File: config.mk
export PLATFORM = ihp-sg13g2
export DESIGN_NAME = alu_share_arbiter_flat
export DESIGN_NICKNAME = d
export VERILOG_FILES = /design/src/rtl/alu_share_arbiter_if.sv /design/src/rtl/alu_share_arbiter.sv /design/src/flat_wrapper.sv
export SDC_FILE = /design/constraint.sdc
export NUM_CORES = 1
export LEC_CHECK = 0
export BUFFER_PORTS_ARGS = -buffer_cell sg13g2_buf_2
export CAP_MARGIN = 20
export CORE_MARGIN = 30
export CORE_UTILIZATION = 45
export DETAILED_ROUTE_END_ITERATION = 12
export PLACE_DENSITY = 0.9
export SYNTH_ARGS = -nofsm -noshare
export SYNTH_HDL_FRONTEND = slang
export SYNTH_SLANG_ARGS = --single-unit
File: constraint.sdc
create_clock -name i_clk -period 2.6 [get_ports i_clk]
set_clock_uncertainty 0.15 [all_clocks]
set_input_delay 0.52 -clock i_clk [delete_from_list [all_inputs] [get_ports i_clk]]
set_output_delay 0.52 -clock i_clk [all_outputs]
set_load 0.01 [all_outputs]
File: src/rtl/alu_share_arbiter_if.sv
// Requester/ALU/response bundle for the shared-ALU arbiter.
// slave = arbiter side, master = requesters plus the ALU itself.
interface alu_share_arbiter_if #(
    parameter int DATA_WIDTH = 32,
    parameter int NUM_REQ    = 2
);
    logic [NUM_REQ-1:0]            req_valid;
    logic [NUM_REQ-1:0]            req_ready;
    logic [NUM_REQ*DATA_WIDTH-1:0] req_op1;
    logic [NUM_REQ*DATA_WIDTH-1:0] req_op2;
    logic [NUM_REQ*3-1:0]          req_ctrl;
    logic [DATA_WIDTH-1:0]         alu_op1;
    logic [DATA_WIDTH-1:0]         alu_op2;
    logic [2:0]                    alu_ctrl;
    logic [DATA_WIDTH-1:0]         alu_sum;
    logic                          alu_eq;
    logic [NUM_REQ-1:0]            rsp_valid;
    logic [NUM_REQ-1:0]            rsp_ready;
    logic [DATA_WIDTH-1:0]         rsp_sum;
    logic                          rsp_eq;
    logic                          busy;

    modport slave (
        input  req_valid, req_op1, req_op2, req_ctrl, alu_sum, alu_eq, rsp_ready,
        output req_ready, alu_op1, alu_op2, alu_ctrl, rsp_valid, rsp_sum, rsp_eq, busy
    );

    modport master (
        output req_valid, req_op1, req_op2, req_ctrl, alu_sum, alu_eq, rsp_ready,
        input  req_ready, alu_op1, alu_op2, alu_ctrl, rsp_valid, rsp_sum, rsp_eq, busy
    );
endinterface

File: src/rtl/alu_share_arbiter.sv
// Round-robin share of one single-cycle ALU; response registered 1 cycle after grant.
// Response held in the owner's slot until accepted; no new grant while a response is pending.
module alu_share_arbiter #(
    parameter int DATA_WIDTH = 32,
    parameter int NUM_REQ    = 2,
    parameter int IDW        = (NUM_REQ > 1) ? $clog2(NUM_REQ) : 1
) (
    input  logic                 i_clk,
    input  logic                 i_rst,
    alu_share_arbiter_if.slave   bus
);
    typedef enum logic {ST_IDLE, ST_RESP} state_t;

    state_t                r_state;
    state_t                w_state_nxt;
    logic [IDW-1:0]        r_last_grant;
    logic [IDW-1:0]        r_owner;
    logic [DATA_WIDTH-1:0] r_sum;
    logic                  r_eq;
    logic                  w_grant_vld;
    logic [IDW-1:0]        w_grant_idx;
    logic [IDW-1:0]        w_cand;
    logic                  w_is_cmp;

    // Search starts just after the last winner and wraps; rst suppresses any grant.
    always_comb begin
        w_grant_vld = 1'b0;
        w_grant_idx = '0;
        w_cand      = '0;
        if (r_state == ST_IDLE && !i_rst) begin
            for (int k = 1; k <= NUM_REQ; k++) begin
                w_cand = IDW'((int'(r_last_grant) + k) % NUM_REQ);
                if (!w_grant_vld && bus.req_valid[w_cand]) begin
                    w_grant_vld = 1'b1;
                    w_grant_idx = w_cand;
                end
            end
        end
    end

    always_comb begin
        w_state_nxt   = r_state;
        bus.req_ready = '0;
        bus.alu_op1   = '0;
        bus.alu_op2   = '0;
        bus.alu_ctrl  = 3'b000;
        bus.rsp_valid = '0;
        bus.busy      = 1'b0;
        case (r_state)
            ST_IDLE: begin
                if (w_grant_vld) begin
                    bus.req_ready[w_grant_idx] = 1'b1;
                    bus.alu_op1  = bus.req_op1[w_grant_idx*DATA_WIDTH +: DATA_WIDTH];
                    bus.alu_op2  = bus.req_op2[w_grant_idx*DATA_WIDTH +: DATA_WIDTH];
                    bus.alu_ctrl = bus.req_ctrl[w_grant_idx*3 +: 3];
                    w_state_nxt  = ST_RESP;
                end
            end
            ST_RESP: begin
                bus.rsp_valid[r_owner] = 1'b1;
                bus.busy               = 1'b1;
                if (bus.rsp_ready[r_owner]) begin
                    w_state_nxt = ST_IDLE;
                end
            end
            default: w_state_nxt = ST_IDLE;
        endcase
    end

    // Compare ops only trust ALU EQ; arithmetic/logic ops only trust SUM.
    assign w_is_cmp = (bus.alu_ctrl >= 3'b101);

    always_ff @(posedge i_clk) begin
        if (i_rst) begin
            r_state      <= ST_IDLE;
            r_last_grant <= IDW'(NUM_REQ - 1);
            r_owner      <= '0;
            r_sum        <= '0;
            r_eq         <= 1'b0;
        end else begin
            r_state <= w_state_nxt;
            if (w_grant_vld) begin
                r_owner      <= w_grant_idx;
                r_last_grant <= w_grant_idx;
                r_sum        <= w_is_cmp ? '0 : bus.alu_sum;
                r_eq         <= w_is_cmp ? bus.alu_eq : 1'b0;
            end
        end
    end

    assign bus.rsp_sum = r_sum;
    assign bus.rsp_eq  = r_eq;
endmodule

File: src/flat_wrapper.sv
// flat-port wrapper written by rule: the top's interface ports become plain ports
module alu_share_arbiter_flat 
#(
    parameter int DATA_WIDTH = 32,
    parameter int NUM_REQ    = 2,
    parameter int IDW        = (NUM_REQ > 1) ? $clog2(NUM_REQ) : 1
)
  (i_clk, i_rst, bus_req_valid, bus_req_op1, bus_req_op2, bus_req_ctrl, bus_alu_sum, bus_alu_eq, bus_rsp_ready, bus_req_ready, bus_alu_op1, bus_alu_op2, bus_alu_ctrl, bus_rsp_valid, bus_rsp_sum, bus_rsp_eq, bus_busy);
  alu_share_arbiter_if #(.DATA_WIDTH(DATA_WIDTH), .NUM_REQ(NUM_REQ)) bus_i ();
  input  logic i_clk;
  input  logic i_rst;
  input wire logic [$bits(bus_i.req_valid)-1:0] bus_req_valid;
  input wire logic [$bits(bus_i.req_op1)-1:0] bus_req_op1;
  input wire logic [$bits(bus_i.req_op2)-1:0] bus_req_op2;
  input wire logic [$bits(bus_i.req_ctrl)-1:0] bus_req_ctrl;
  input wire logic [$bits(bus_i.alu_sum)-1:0] bus_alu_sum;
  input wire logic [$bits(bus_i.alu_eq)-1:0] bus_alu_eq;
  input wire logic [$bits(bus_i.rsp_ready)-1:0] bus_rsp_ready;
  output wire logic [$bits(bus_i.req_ready)-1:0] bus_req_ready;
  output wire logic [$bits(bus_i.alu_op1)-1:0] bus_alu_op1;
  output wire logic [$bits(bus_i.alu_op2)-1:0] bus_alu_op2;
  output wire logic [$bits(bus_i.alu_ctrl)-1:0] bus_alu_ctrl;
  output wire logic [$bits(bus_i.rsp_valid)-1:0] bus_rsp_valid;
  output wire logic [$bits(bus_i.rsp_sum)-1:0] bus_rsp_sum;
  output wire logic [$bits(bus_i.rsp_eq)-1:0] bus_rsp_eq;
  output wire logic [$bits(bus_i.busy)-1:0] bus_busy;
  assign bus_i.req_valid = bus_req_valid;
  assign bus_i.req_op1 = bus_req_op1;
  assign bus_i.req_op2 = bus_req_op2;
  assign bus_i.req_ctrl = bus_req_ctrl;
  assign bus_i.alu_sum = bus_alu_sum;
  assign bus_i.alu_eq = bus_alu_eq;
  assign bus_i.rsp_ready = bus_rsp_ready;
  assign bus_req_ready = bus_i.req_ready;
  assign bus_alu_op1 = bus_i.alu_op1;
  assign bus_alu_op2 = bus_i.alu_op2;
  assign bus_alu_ctrl = bus_i.alu_ctrl;
  assign bus_rsp_valid = bus_i.rsp_valid;
  assign bus_rsp_sum = bus_i.rsp_sum;
  assign bus_rsp_eq = bus_i.rsp_eq;
  assign bus_busy = bus_i.busy;
  alu_share_arbiter #(.DATA_WIDTH(DATA_WIDTH), .NUM_REQ(NUM_REQ), .IDW(IDW)) u_core (.i_clk(i_clk), .i_rst(i_rst), .bus(bus_i));
endmodule
==> results.cfg, run 1 <==
[detailed_routing]
drt-initial-drc-count = 331
firstDrtPassIters = 4
finalWirelength_um = 23500
vias_per_cell = 5.66
wl_per_cell_um = 31.1
antenna_left = 0
via_count = 4278
drc = 0

[synthesis]
avgSynthCellArea_um2 = 12.7
synth_top_area_frac = 0.335
synth-compound-area-share = 0.384
syn_area_um2 = 5260
yosysSeqAreaShare = 0.335
yosysMostFrequentCell = o21ai_1
ys_ff_latch = 36
ys_warn_count = 1
synthCells = 413
yosys-top-cells-area = dfrbpq_1 (34%), o21ai_1 (17%), a21oi_1 (12%), a221oi_1 (8.8%), buf_8 (7.2%)
synth_xor_area_frac = 0
synth-simple-area-share = 0.0918
ys_dominant_reg_cell = dfrbpq_1
synth_top_cell_by_area = dfrbpq_1
netlist_top_cells_count = o21ai_1 (97), a21oi_1 (69), inv_1 (69)
ys_types = 24
synth_comb_area_leader = compound AO/OA/AOI/OAI gates
synthMuxAreaShare = 0

[pwr]
clock_power_share = 0.174
pwr-share-comb = 0.287
power.switching_uw = 388
vdd_drop_max_uv = 3240
leakagePower_uw = 0.262
seq_power_share = 0.539
switching_share = 0.258
powerDensity_nw_per_um2 = 187
intPower_uw = 1120

[worst_setup_path]
max_stage_delay_ps = 270
slowest_stage = nor2_1
critical_path_peak_fanout = 8
cp_common_cell = buf_2
cp-end-kind = primary output
cp-start-kind = input port
worstPathRequired_ps = 1930
worstSetupPathType = input port to primary output
crit_arrival_ps = 1670
path_cells = buf_2, or2_1, nor2_1, buf_2, buf_1, o21ai_1, a21oi_1, buf_2

[cts]
clockBufferDepth = 2
clkSlewWorstSetupHoldPaths_ps = 40
numCtsBuffers = 9
ctsResizeCount = 0
root_buffer = buf_4
htree_num_levels = 3
insertion_delay_ps = 220
cts_hold_repair.buffers = 0
cts_setup_buffers = 0
clock-sinks = 36
cts_tree = done

[final_layout]
fillCellCount = 580
area_delta_synth_final_pct = 52.9
fin_nets = 927
diodes = 0
final_layout_size_suffix_gt1_frac = 0.390

[timing]
drv_fanout = 0
period_needed_ps = 2340
rsz0062_at_grt = false
finalWorstSetupSlack_ps = 261
slew_headroom = 0.884
final.period_utilization = 0.900
worst_pin_slew_ps = 292
drv_slew = 0
fmax_mhz = 428
final.setup.tns_ps = 0
finalHoldViolCount = 0
finalSetupViolCount = 0

[floorplanning]
die_y_um = 168
dieArea_um2 = 28300
nWellTaps = 0
core_area_um2 = 11400
die_w_um = 168
ios = 278
initial_core_util = 0.462
rows = 28

[global_route]
grt_pass1_wl_um = 32200
grt_max_degree = 9
grt-ovfl-total = 0
antenna_found_initial = 0
grt_pass1_vias = 4075
grt_use_total = 0.107

[placement]
dp_slack_ps = 256
dp_hpwl_um = 20900
gp_congestion = 0.680
port_buffers = 277

[worst_hold_path]
hp-class = flip-flop to flip-flop

[run_status]
status = completed

[job]
cap_violations = 0
## stage by stage
step	cells	utilization	area, um2	hold WS, ps	power [uW]
final	756	0.706	8040	173	1500
after global routing	756	0.706	8040	190	1570
after CTS	756	0.706	8040	171	1500
after detailed placement	743	0.693	7890	159	1250
after global placement	743	0.693	7890	153	1230
after floorplan	448	-	5510	144	1040
## layout by cell type (no fill, tap or decap)
cell type,synthesis,routed
and2_1,2,2
or2_1,2,2
and4_1,1,1
and3_1,1,1
a21o_1,2,2
nor4_1,1,1
a221oi_1,32,32
nor2b_1,1,1
nor2_1,6,6
o21ai_1,97,97
buf_4,1,9
buf_1,24,59
nand2_1,36,36
dfrbpq_1,36,36
a21oi_1,69,69
buf_2,5,282
a22oi_1,2,2
nor3_2,1,1
nor3_1,2,2
nor2_2,3,3
tiehi,1,36
nand2b_1,3,3
inv_1,69,73
## sequential cells by signal (all words and copies together) (netlist names)
name / flops
u_core.bus.rsp_sum: 32
u_core.r_state: 1
u_core.r_owner: 1
u_core.r_last_grant: 1
u_core.bus.rsp_eq: 1
## layout make-up
class / instances / area [um2] / share of cell area
timing repair buffer: 341 / 2990 / 0.371
clock buffer: 9 / 131 / 0.0162
multi-input combinational: 261 / 2500 / 0.311
sequential: 36 / 1760 / 0.219
inverter: 69 / 376 / 0.0467
tie: 36 / 261 / 0.0325
clock inverter: 4 / 21.8 / 0.00271
## power groups by stage
stage	clock, uW	sequential [uW]	combinational [uW]
3_3_place_gp	0	818	413
4_1_cts	264	811	428
3_5_place_dp	0	820	426
6_report	261	811	432
5_1_grt	289	814	469
2_1_floorplan	0	823	215
## cell families after synthesis
logic type             Yosys count
AOI/OAI and AO/OA              202
buffers and inverters          115
DFF                             36
and+or+nand+nor                 59
other                            1
## critical path, delay by kind of cell
| kind | cells | cell delay, ps |
|---|---|---|
| AO/OA/AOI/OAI | 2 | 150 |
| AND/OR/NAND/NOR | 2 | 440 |
| buffers and inverters | 4 | 560 |
## path summary, 6_finish.rpt
path	start	end	slack, ps	cells past startpoint
hold / removal	u_core.bus.rsp_sum[13]	u_core.bus.rsp_sum[13]	170	2
setup / recovery	i_rst	bus_alu_op1[14]	260	8
hold reg to reg	u_core.bus.rsp_sum[13]	u_core.bus.rsp_sum[13]	170	2
setup reg to reg	u_core.r_state	u_core.bus.rsp_sum[31]	960	6
## layer usage
layer / track usage / routed length [um] / up-vias
Metal1: - / - / 2092
Metal2: 0.252 / 11100 / 1978
Metal3: 0.178 / 11100 / 206
Metal4: 0.00568 / 1410 / 2
Metal5: 0 / 18 / -
Note: power is estimated with default switching activity, not from simulation.
==> run 2: changes to the inputs <==
--- a/config.mk
+++ b/config.mk
@@ -8,9 +8,10 @@
 export BUFFER_PORTS_ARGS = -buffer_cell sg13g2_buf_2
 export CAP_MARGIN = 20
 export CORE_MARGIN = 30
-export CORE_UTILIZATION = 45
+export CORE_UTILIZATION = 38
 export DETAILED_ROUTE_END_ITERATION = 12
-export PLACE_DENSITY = 0.9
+export HOLD_SLACK_MARGIN = 0.02
+export PLACE_DENSITY = 0.8
 export SYNTH_ARGS = -nofsm -noshare
 export SYNTH_HDL_FRONTEND = slang
 export SYNTH_SLANG_ARGS = --single-unit
==> constraint.sdc (replaced) <==
create_clock -name i_clk -period 2.15 [get_ports i_clk]
set_clock_uncertainty 0.15 [all_clocks]
set_input_delay 0.43 -clock i_clk [delete_from_list [all_inputs] [get_ports i_clk]]
set_output_delay 0.43 -clock i_clk [all_outputs]
set_load 0.01 [all_outputs]
==> run 2 against run 1 <==
Sequential power up 21%. Sequential share of layout area fell by 0.16 points. Via count down 3.5%. Critical endpoint is now bus_alu_op2[16]. Final cell count grew 0.66%. First-iteration DRC count shrank 23%. Flip-flop and latch count stayed put. Count of clock-buffer cells in the layout unchanged. Combinational power grew 22%. Largest cell class unchanged.
==> results.cfg, run 2 (synthesis gave the netlist of run 1 again) <==
[timing]
finalSetupViolCount = 0
worst_pin_slew_ps = 264
final.period_utilization = 0.930
final.setup.tns_ps = 0
rsz0062_at_grt = false
fmax_mhz = 500
period_needed_ps = 2000
finalHoldViolCount = 0
slew_headroom = 0.895
drv_slew = 0
drv_fanout = 0

[pwr]
powerDensity_nw_per_um2 = 225
switching_share = 0.257
pwr-share-comb = 0.290
intPower_uw = 1360
clock_power_share = 0.174
seq_power_share = 0.537
power.switching_uw = 468
leakagePower_uw = 0.400
vdd_drop_max_uv = 4700
p_total_uw = 1820

[final_layout]
multiInputGateArea_um2 = 2500
fin_util = 0.590
fin_nets = 932
fillCellCount = 797
largest_register_ffs = 32
final_layout_size_suffix_gt1_frac = 0.390
area_delta_synth_final_pct = 54.0
seqCellArea_um2 = 1760
final_common_cell = buf_2
diodes = 0
final_cell_mix = buf_2 (282), o21ai_1 (97), inv_1 (73)

[placement]
gp_congestion = 0.657
dp_hpwl_um = 20500
port_buffers = 277

[floorplanning]
core_area_um2 = 13700
initial_core_util = 0.383
dieArea_um2 = 31600
ios = 278
die_y_um = 178
nWellTaps = 0
die_w_um = 178
rows = 31

[cts]
htree_num_levels = 3
clock-sinks = 36
root_buffer = buf_4
cts_hold_repair.buffers = 0
cts_setup_buffers = 0
insertion_delay_ps = 220
clockBufferDepth = 2
cts_tree = done
ctsResizeCount = 0
clkSlewWorstSetupHoldPaths_ps = 40
numCtsBuffers = 9

[global_route]
grt_max_degree = 9
antenna_found_initial = 0
grt_pass1_vias = 3968
grt-ovfl-total = 0
grt_use_total = 0.0944
grt_pass1_wl_um = 31600

[worst_setup_path]
crit_arrival_ps = 1420
cp-start-kind = input port
critical_path_peak_fanout = 8
worstPathRequired_ps = 1570
path_delay_family = buffers and inverters
cp-end-kind = primary output
crit_buf_inv = 4
max_stage_delay_ps = 220
path_cells = buf_2, nor2_2, and3_1, buf_1, buf_1, a21oi_1, buf_2
worstSetupPathType = input port to primary output
slowest_stage = and3_1

[detailed_routing]
via_count = 4127
antenna_left = 0
drt-initial-drc-count = 256
finalWirelength_um = 22900
firstDrtPassIters = 4
wl_per_cell_um = 30.1
vias_per_cell = 5.42
drc = 0

[job]
cap_violations = 0

[worst_hold_path]
hp-class = flip-flop to flip-flop

[run_status]
status = completed
## run 2: worst paths after layout
| path | startpoint | to | slack, ps | cells after the start |
|---|---|---|---|---|
| worst max register to register | u_core.r_last_grant | u_core.bus.rsp_sum[19] | 680 | 7 |
| worst max-delay path | i_rst | bus_alu_op2[16] | 150 | 7 |
| worst min-delay path | u_core.bus.rsp_sum[16] | u_core.bus.rsp_sum[16] | 170 | 2 |
| worst min register to register | u_core.bus.rsp_sum[16] | u_core.bus.rsp_sum[16] | 170 | 2 |
## run 2: worst register-to-register path, stage delays in order, from the launching register on
cell	delay (ps)
dfrbpq_1	200
nand2_1	90
and3_1	170
buf_1	120
a21o_1	180
buf_1	150
buf_1	120
a221oi_1	140
## run 2: metrics by stage
step | hold WS (ps) | cell area, um2 | setup WS [ps] | cells
6_report | 169 | 8100 | 151 | 761
5_1_grt | 176 | 8100 | 45.1 | 761
4_1_cts | 170 | 8100 | 144 | 761
3_5_place_dp | 160 | 7950 | 153 | 748
3_3_place_gp | 152 | 7950 | 203 | 748
2_1_floorplan | 144 | 5510 | 463 | 448
## run 2: power by group through the flow
| stage | Combinational [uW] | Sequential, uW | Clock, uW |
|---|---|---|---|
| 2_1_floorplan | 260 | 995 | 0 |
| 3_3_place_gp | 511 | 988 | 0 |
| 3_5_place_dp | 526 | 989 | 0 |
| 4_1_cts | 528 | 979 | 328 |
| 5_1_grt | 577 | 982 | 354 |
| 6_report | 528 | 979 | 317 |
## run 2: layout make-up
type,instances,area share
tie,36,0.0323
clock buffer,9,0.0161
sequential,36,0.218
timing repair buffer,346,0.376
clock inverter,4,0.00269
inverter,69,0.0464
multi-input combinational,261,0.309
## run 2: metal layers
metal   vias to the layer above  GRT usage  wire length, um
Metal1                     2105          -                -
Metal3                      132      0.148            10300
Metal4                        0    0.00256              799
Metal2                     1890      0.238            11800
Metal5                        -          0                0
==> run 3: changes to the inputs <==
--- a/config.mk
+++ b/config.mk
@@ -7,11 +7,13 @@
 export LEC_CHECK = 0
 export BUFFER_PORTS_ARGS = -buffer_cell sg13g2_buf_2
 export CAP_MARGIN = 20
+export CELL_PAD_IN_SITES_DETAIL_PLACEMENT = 0
+export CELL_PAD_IN_SITES_GLOBAL_PLACEMENT = 2
 export CORE_MARGIN = 30
-export CORE_UTILIZATION = 38
+export CORE_UTILIZATION = 19
 export DETAILED_ROUTE_END_ITERATION = 12
 export HOLD_SLACK_MARGIN = 0.02
-export PLACE_DENSITY = 0.8
+export PLACE_DENSITY = 0.79
 export SYNTH_ARGS = -nofsm -noshare
 export SYNTH_HDL_FRONTEND = slang
 export SYNTH_SLANG_ARGS = --single-unit
==> run 3 against run 2 <==
Sequential power barely moved. Count of clock-buffer cells in the layout did not move. Global-route usage fell by 3.3 points. Cell area rose by 2.2%. Maximum frequency rose by 2.3%. Flip-flop and latch count did not move.
==> results.cfg, run 3 (synthesis gave the netlist of run 1 again) <==
[job]
cap_violations = 0

[cts]
clock-sinks = 36
root_buffer = buf_8
numCtsBuffers = 9
clockBufferDepth = 2
insertion_delay_ps = 170
htree_num_levels = 3
cts_hold_repair.buffers = 0
cts_tree = done
clkSlewWorstSetupHoldPaths_ps = 30
cts_setup_buffers = 0
ctsResizeCount = 0

[worst_setup_path]
cp-end-kind = primary output
worstSetupPathType = input port to primary output
worstPathRequired_ps = 1570
cp-start-kind = input port
crit_arrival_ps = 1370
critical_path_peak_fanout = 8

[timing]
drv_fanout = 0
slew_headroom = 0.850
finalSetupViolCount = 0
whs_ps = 161
worst_pin_slew_ps = 377
fmax_mhz = 512
rsz0062_at_grt = false
final.setup.tns_ps = 0
drv_slew = 0
finalHoldViolCount = 0
final.period_utilization = 0.909
finalWorstSetupSlack_ps = 196
period_needed_ps = 1950

[run_status]
status = completed

[global_route]
grt_use_metal2 = 0.154
grt_use_total = 0.0618
grt.metal3_usage = 0.0991
grtUsagemetal4 = 0
grt-ovfl-total = 0
grt_max_degree = 9
grt_pass1_vias = 4123
antenna_found_initial = 0
grt_busiest_layer = Metal2
grt_pass1_wl_um = 33500

[floorplanning]
core_area_um2 = 27000
die_w_um = 226
rows = 43
initial_core_util = 0.195
die_y_um = 226
nWellTaps = 0
dieArea_um2 = 51200
ios = 278

[final_layout]
final_cell_mix = buf_2 (290), o21ai_1 (97), inv_1 (73)
seqCellArea_um2 = 1760
multiInputGateArea_um2 = 2500
final_common_cell = buf_2
stdcell_count = 761
final_layout_size_suffix_gt1_frac = 0.409
fin_nets = 932
fillCellCount = 1940
diodes = 0
largest_register_ffs = 32
area_delta_synth_final_pct = 57.4

[detailed_routing]
finalWirelength_um = 24800
firstDrtPassIters = 6
drt-initial-drc-count = 169
antenna_left = 0
vias_per_cell = 5.11
drc = 0
via_count = 3889
wl_per_cell_um = 32.6

[placement]
gp_congestion = 0.602
place_inst = 748
dp_hpwl_um = 22000
dp_slack_ps = 180
port_buffers = 277

[pwr]
powerDensity_nw_per_um2 = 245
leakagePower_uw = 1.20
vdd_drop_max_uv = 6520

[worst_hold_path]
hp-class = flip-flop to flip-flop
run 3: cell types whose count changed in the layout (fill, tap and decap cells not counted):
cell / change
buf_1: -14
buf_4: -7
buf_2: +8
buf_8: +13
run 3: final cells by class:
type	count	area share
clock buffers	9	0.0257
repair buffers	346	0.380
clock inverters	4	0.00263
inverters	69	0.0454
multi-input cells	261	0.302
flip-flops and latches	36	0.213
tie cells	36	0.0316
run 3: path summary, 6_finish.rpt:
kind | from | to | slack [ps] | cells after the start
max reg2reg | u_core.r_state | u_core.bus.rsp_sum[26] | 430 | 8
min | u_core.bus.rsp_sum[20] | u_core.bus.rsp_sum[20] | 160 | 2
min reg2reg | u_core.bus.rsp_sum[20] | u_core.bus.rsp_sum[20] | 160 | 2
max | i_rst | bus_alu_op2[17] | 200 | 8
run 3: power by group:
group / switching (uW) / internal [uW]
Combinational: 295 / 245
Clock: 193 / 313
Sequential: 16.8 / 965
Total: 505 / 1520
run 3: worst max-delay path, stage by stage:
cell and delay, ps:
buf_2 90, or2_1 120, nor2_1 120, buf_2 160, buf_1 190, o21ai_1 70, a21oi_1 90, buf_2 110
run 3: stage by stage:
stage / utilization / cell area [um2] / power, uW
floorplan: - / 5510 / 1260
global placement: 0.298 / 8040 / 1540
detailed placement: 0.298 / 8040 / 1540
CTS: 0.307 / 8280 / 2050
global route: 0.307 / 8280 / 2130
finish: 0.307 / 8280 / 2030
run 3: layer usage:
layer / wire length [um] / part of all wire
Metal5: 0 / 0
Metal4: 368 / 0.015
Metal3: 11000 / 0.44
Metal2: 13500 / 0.54
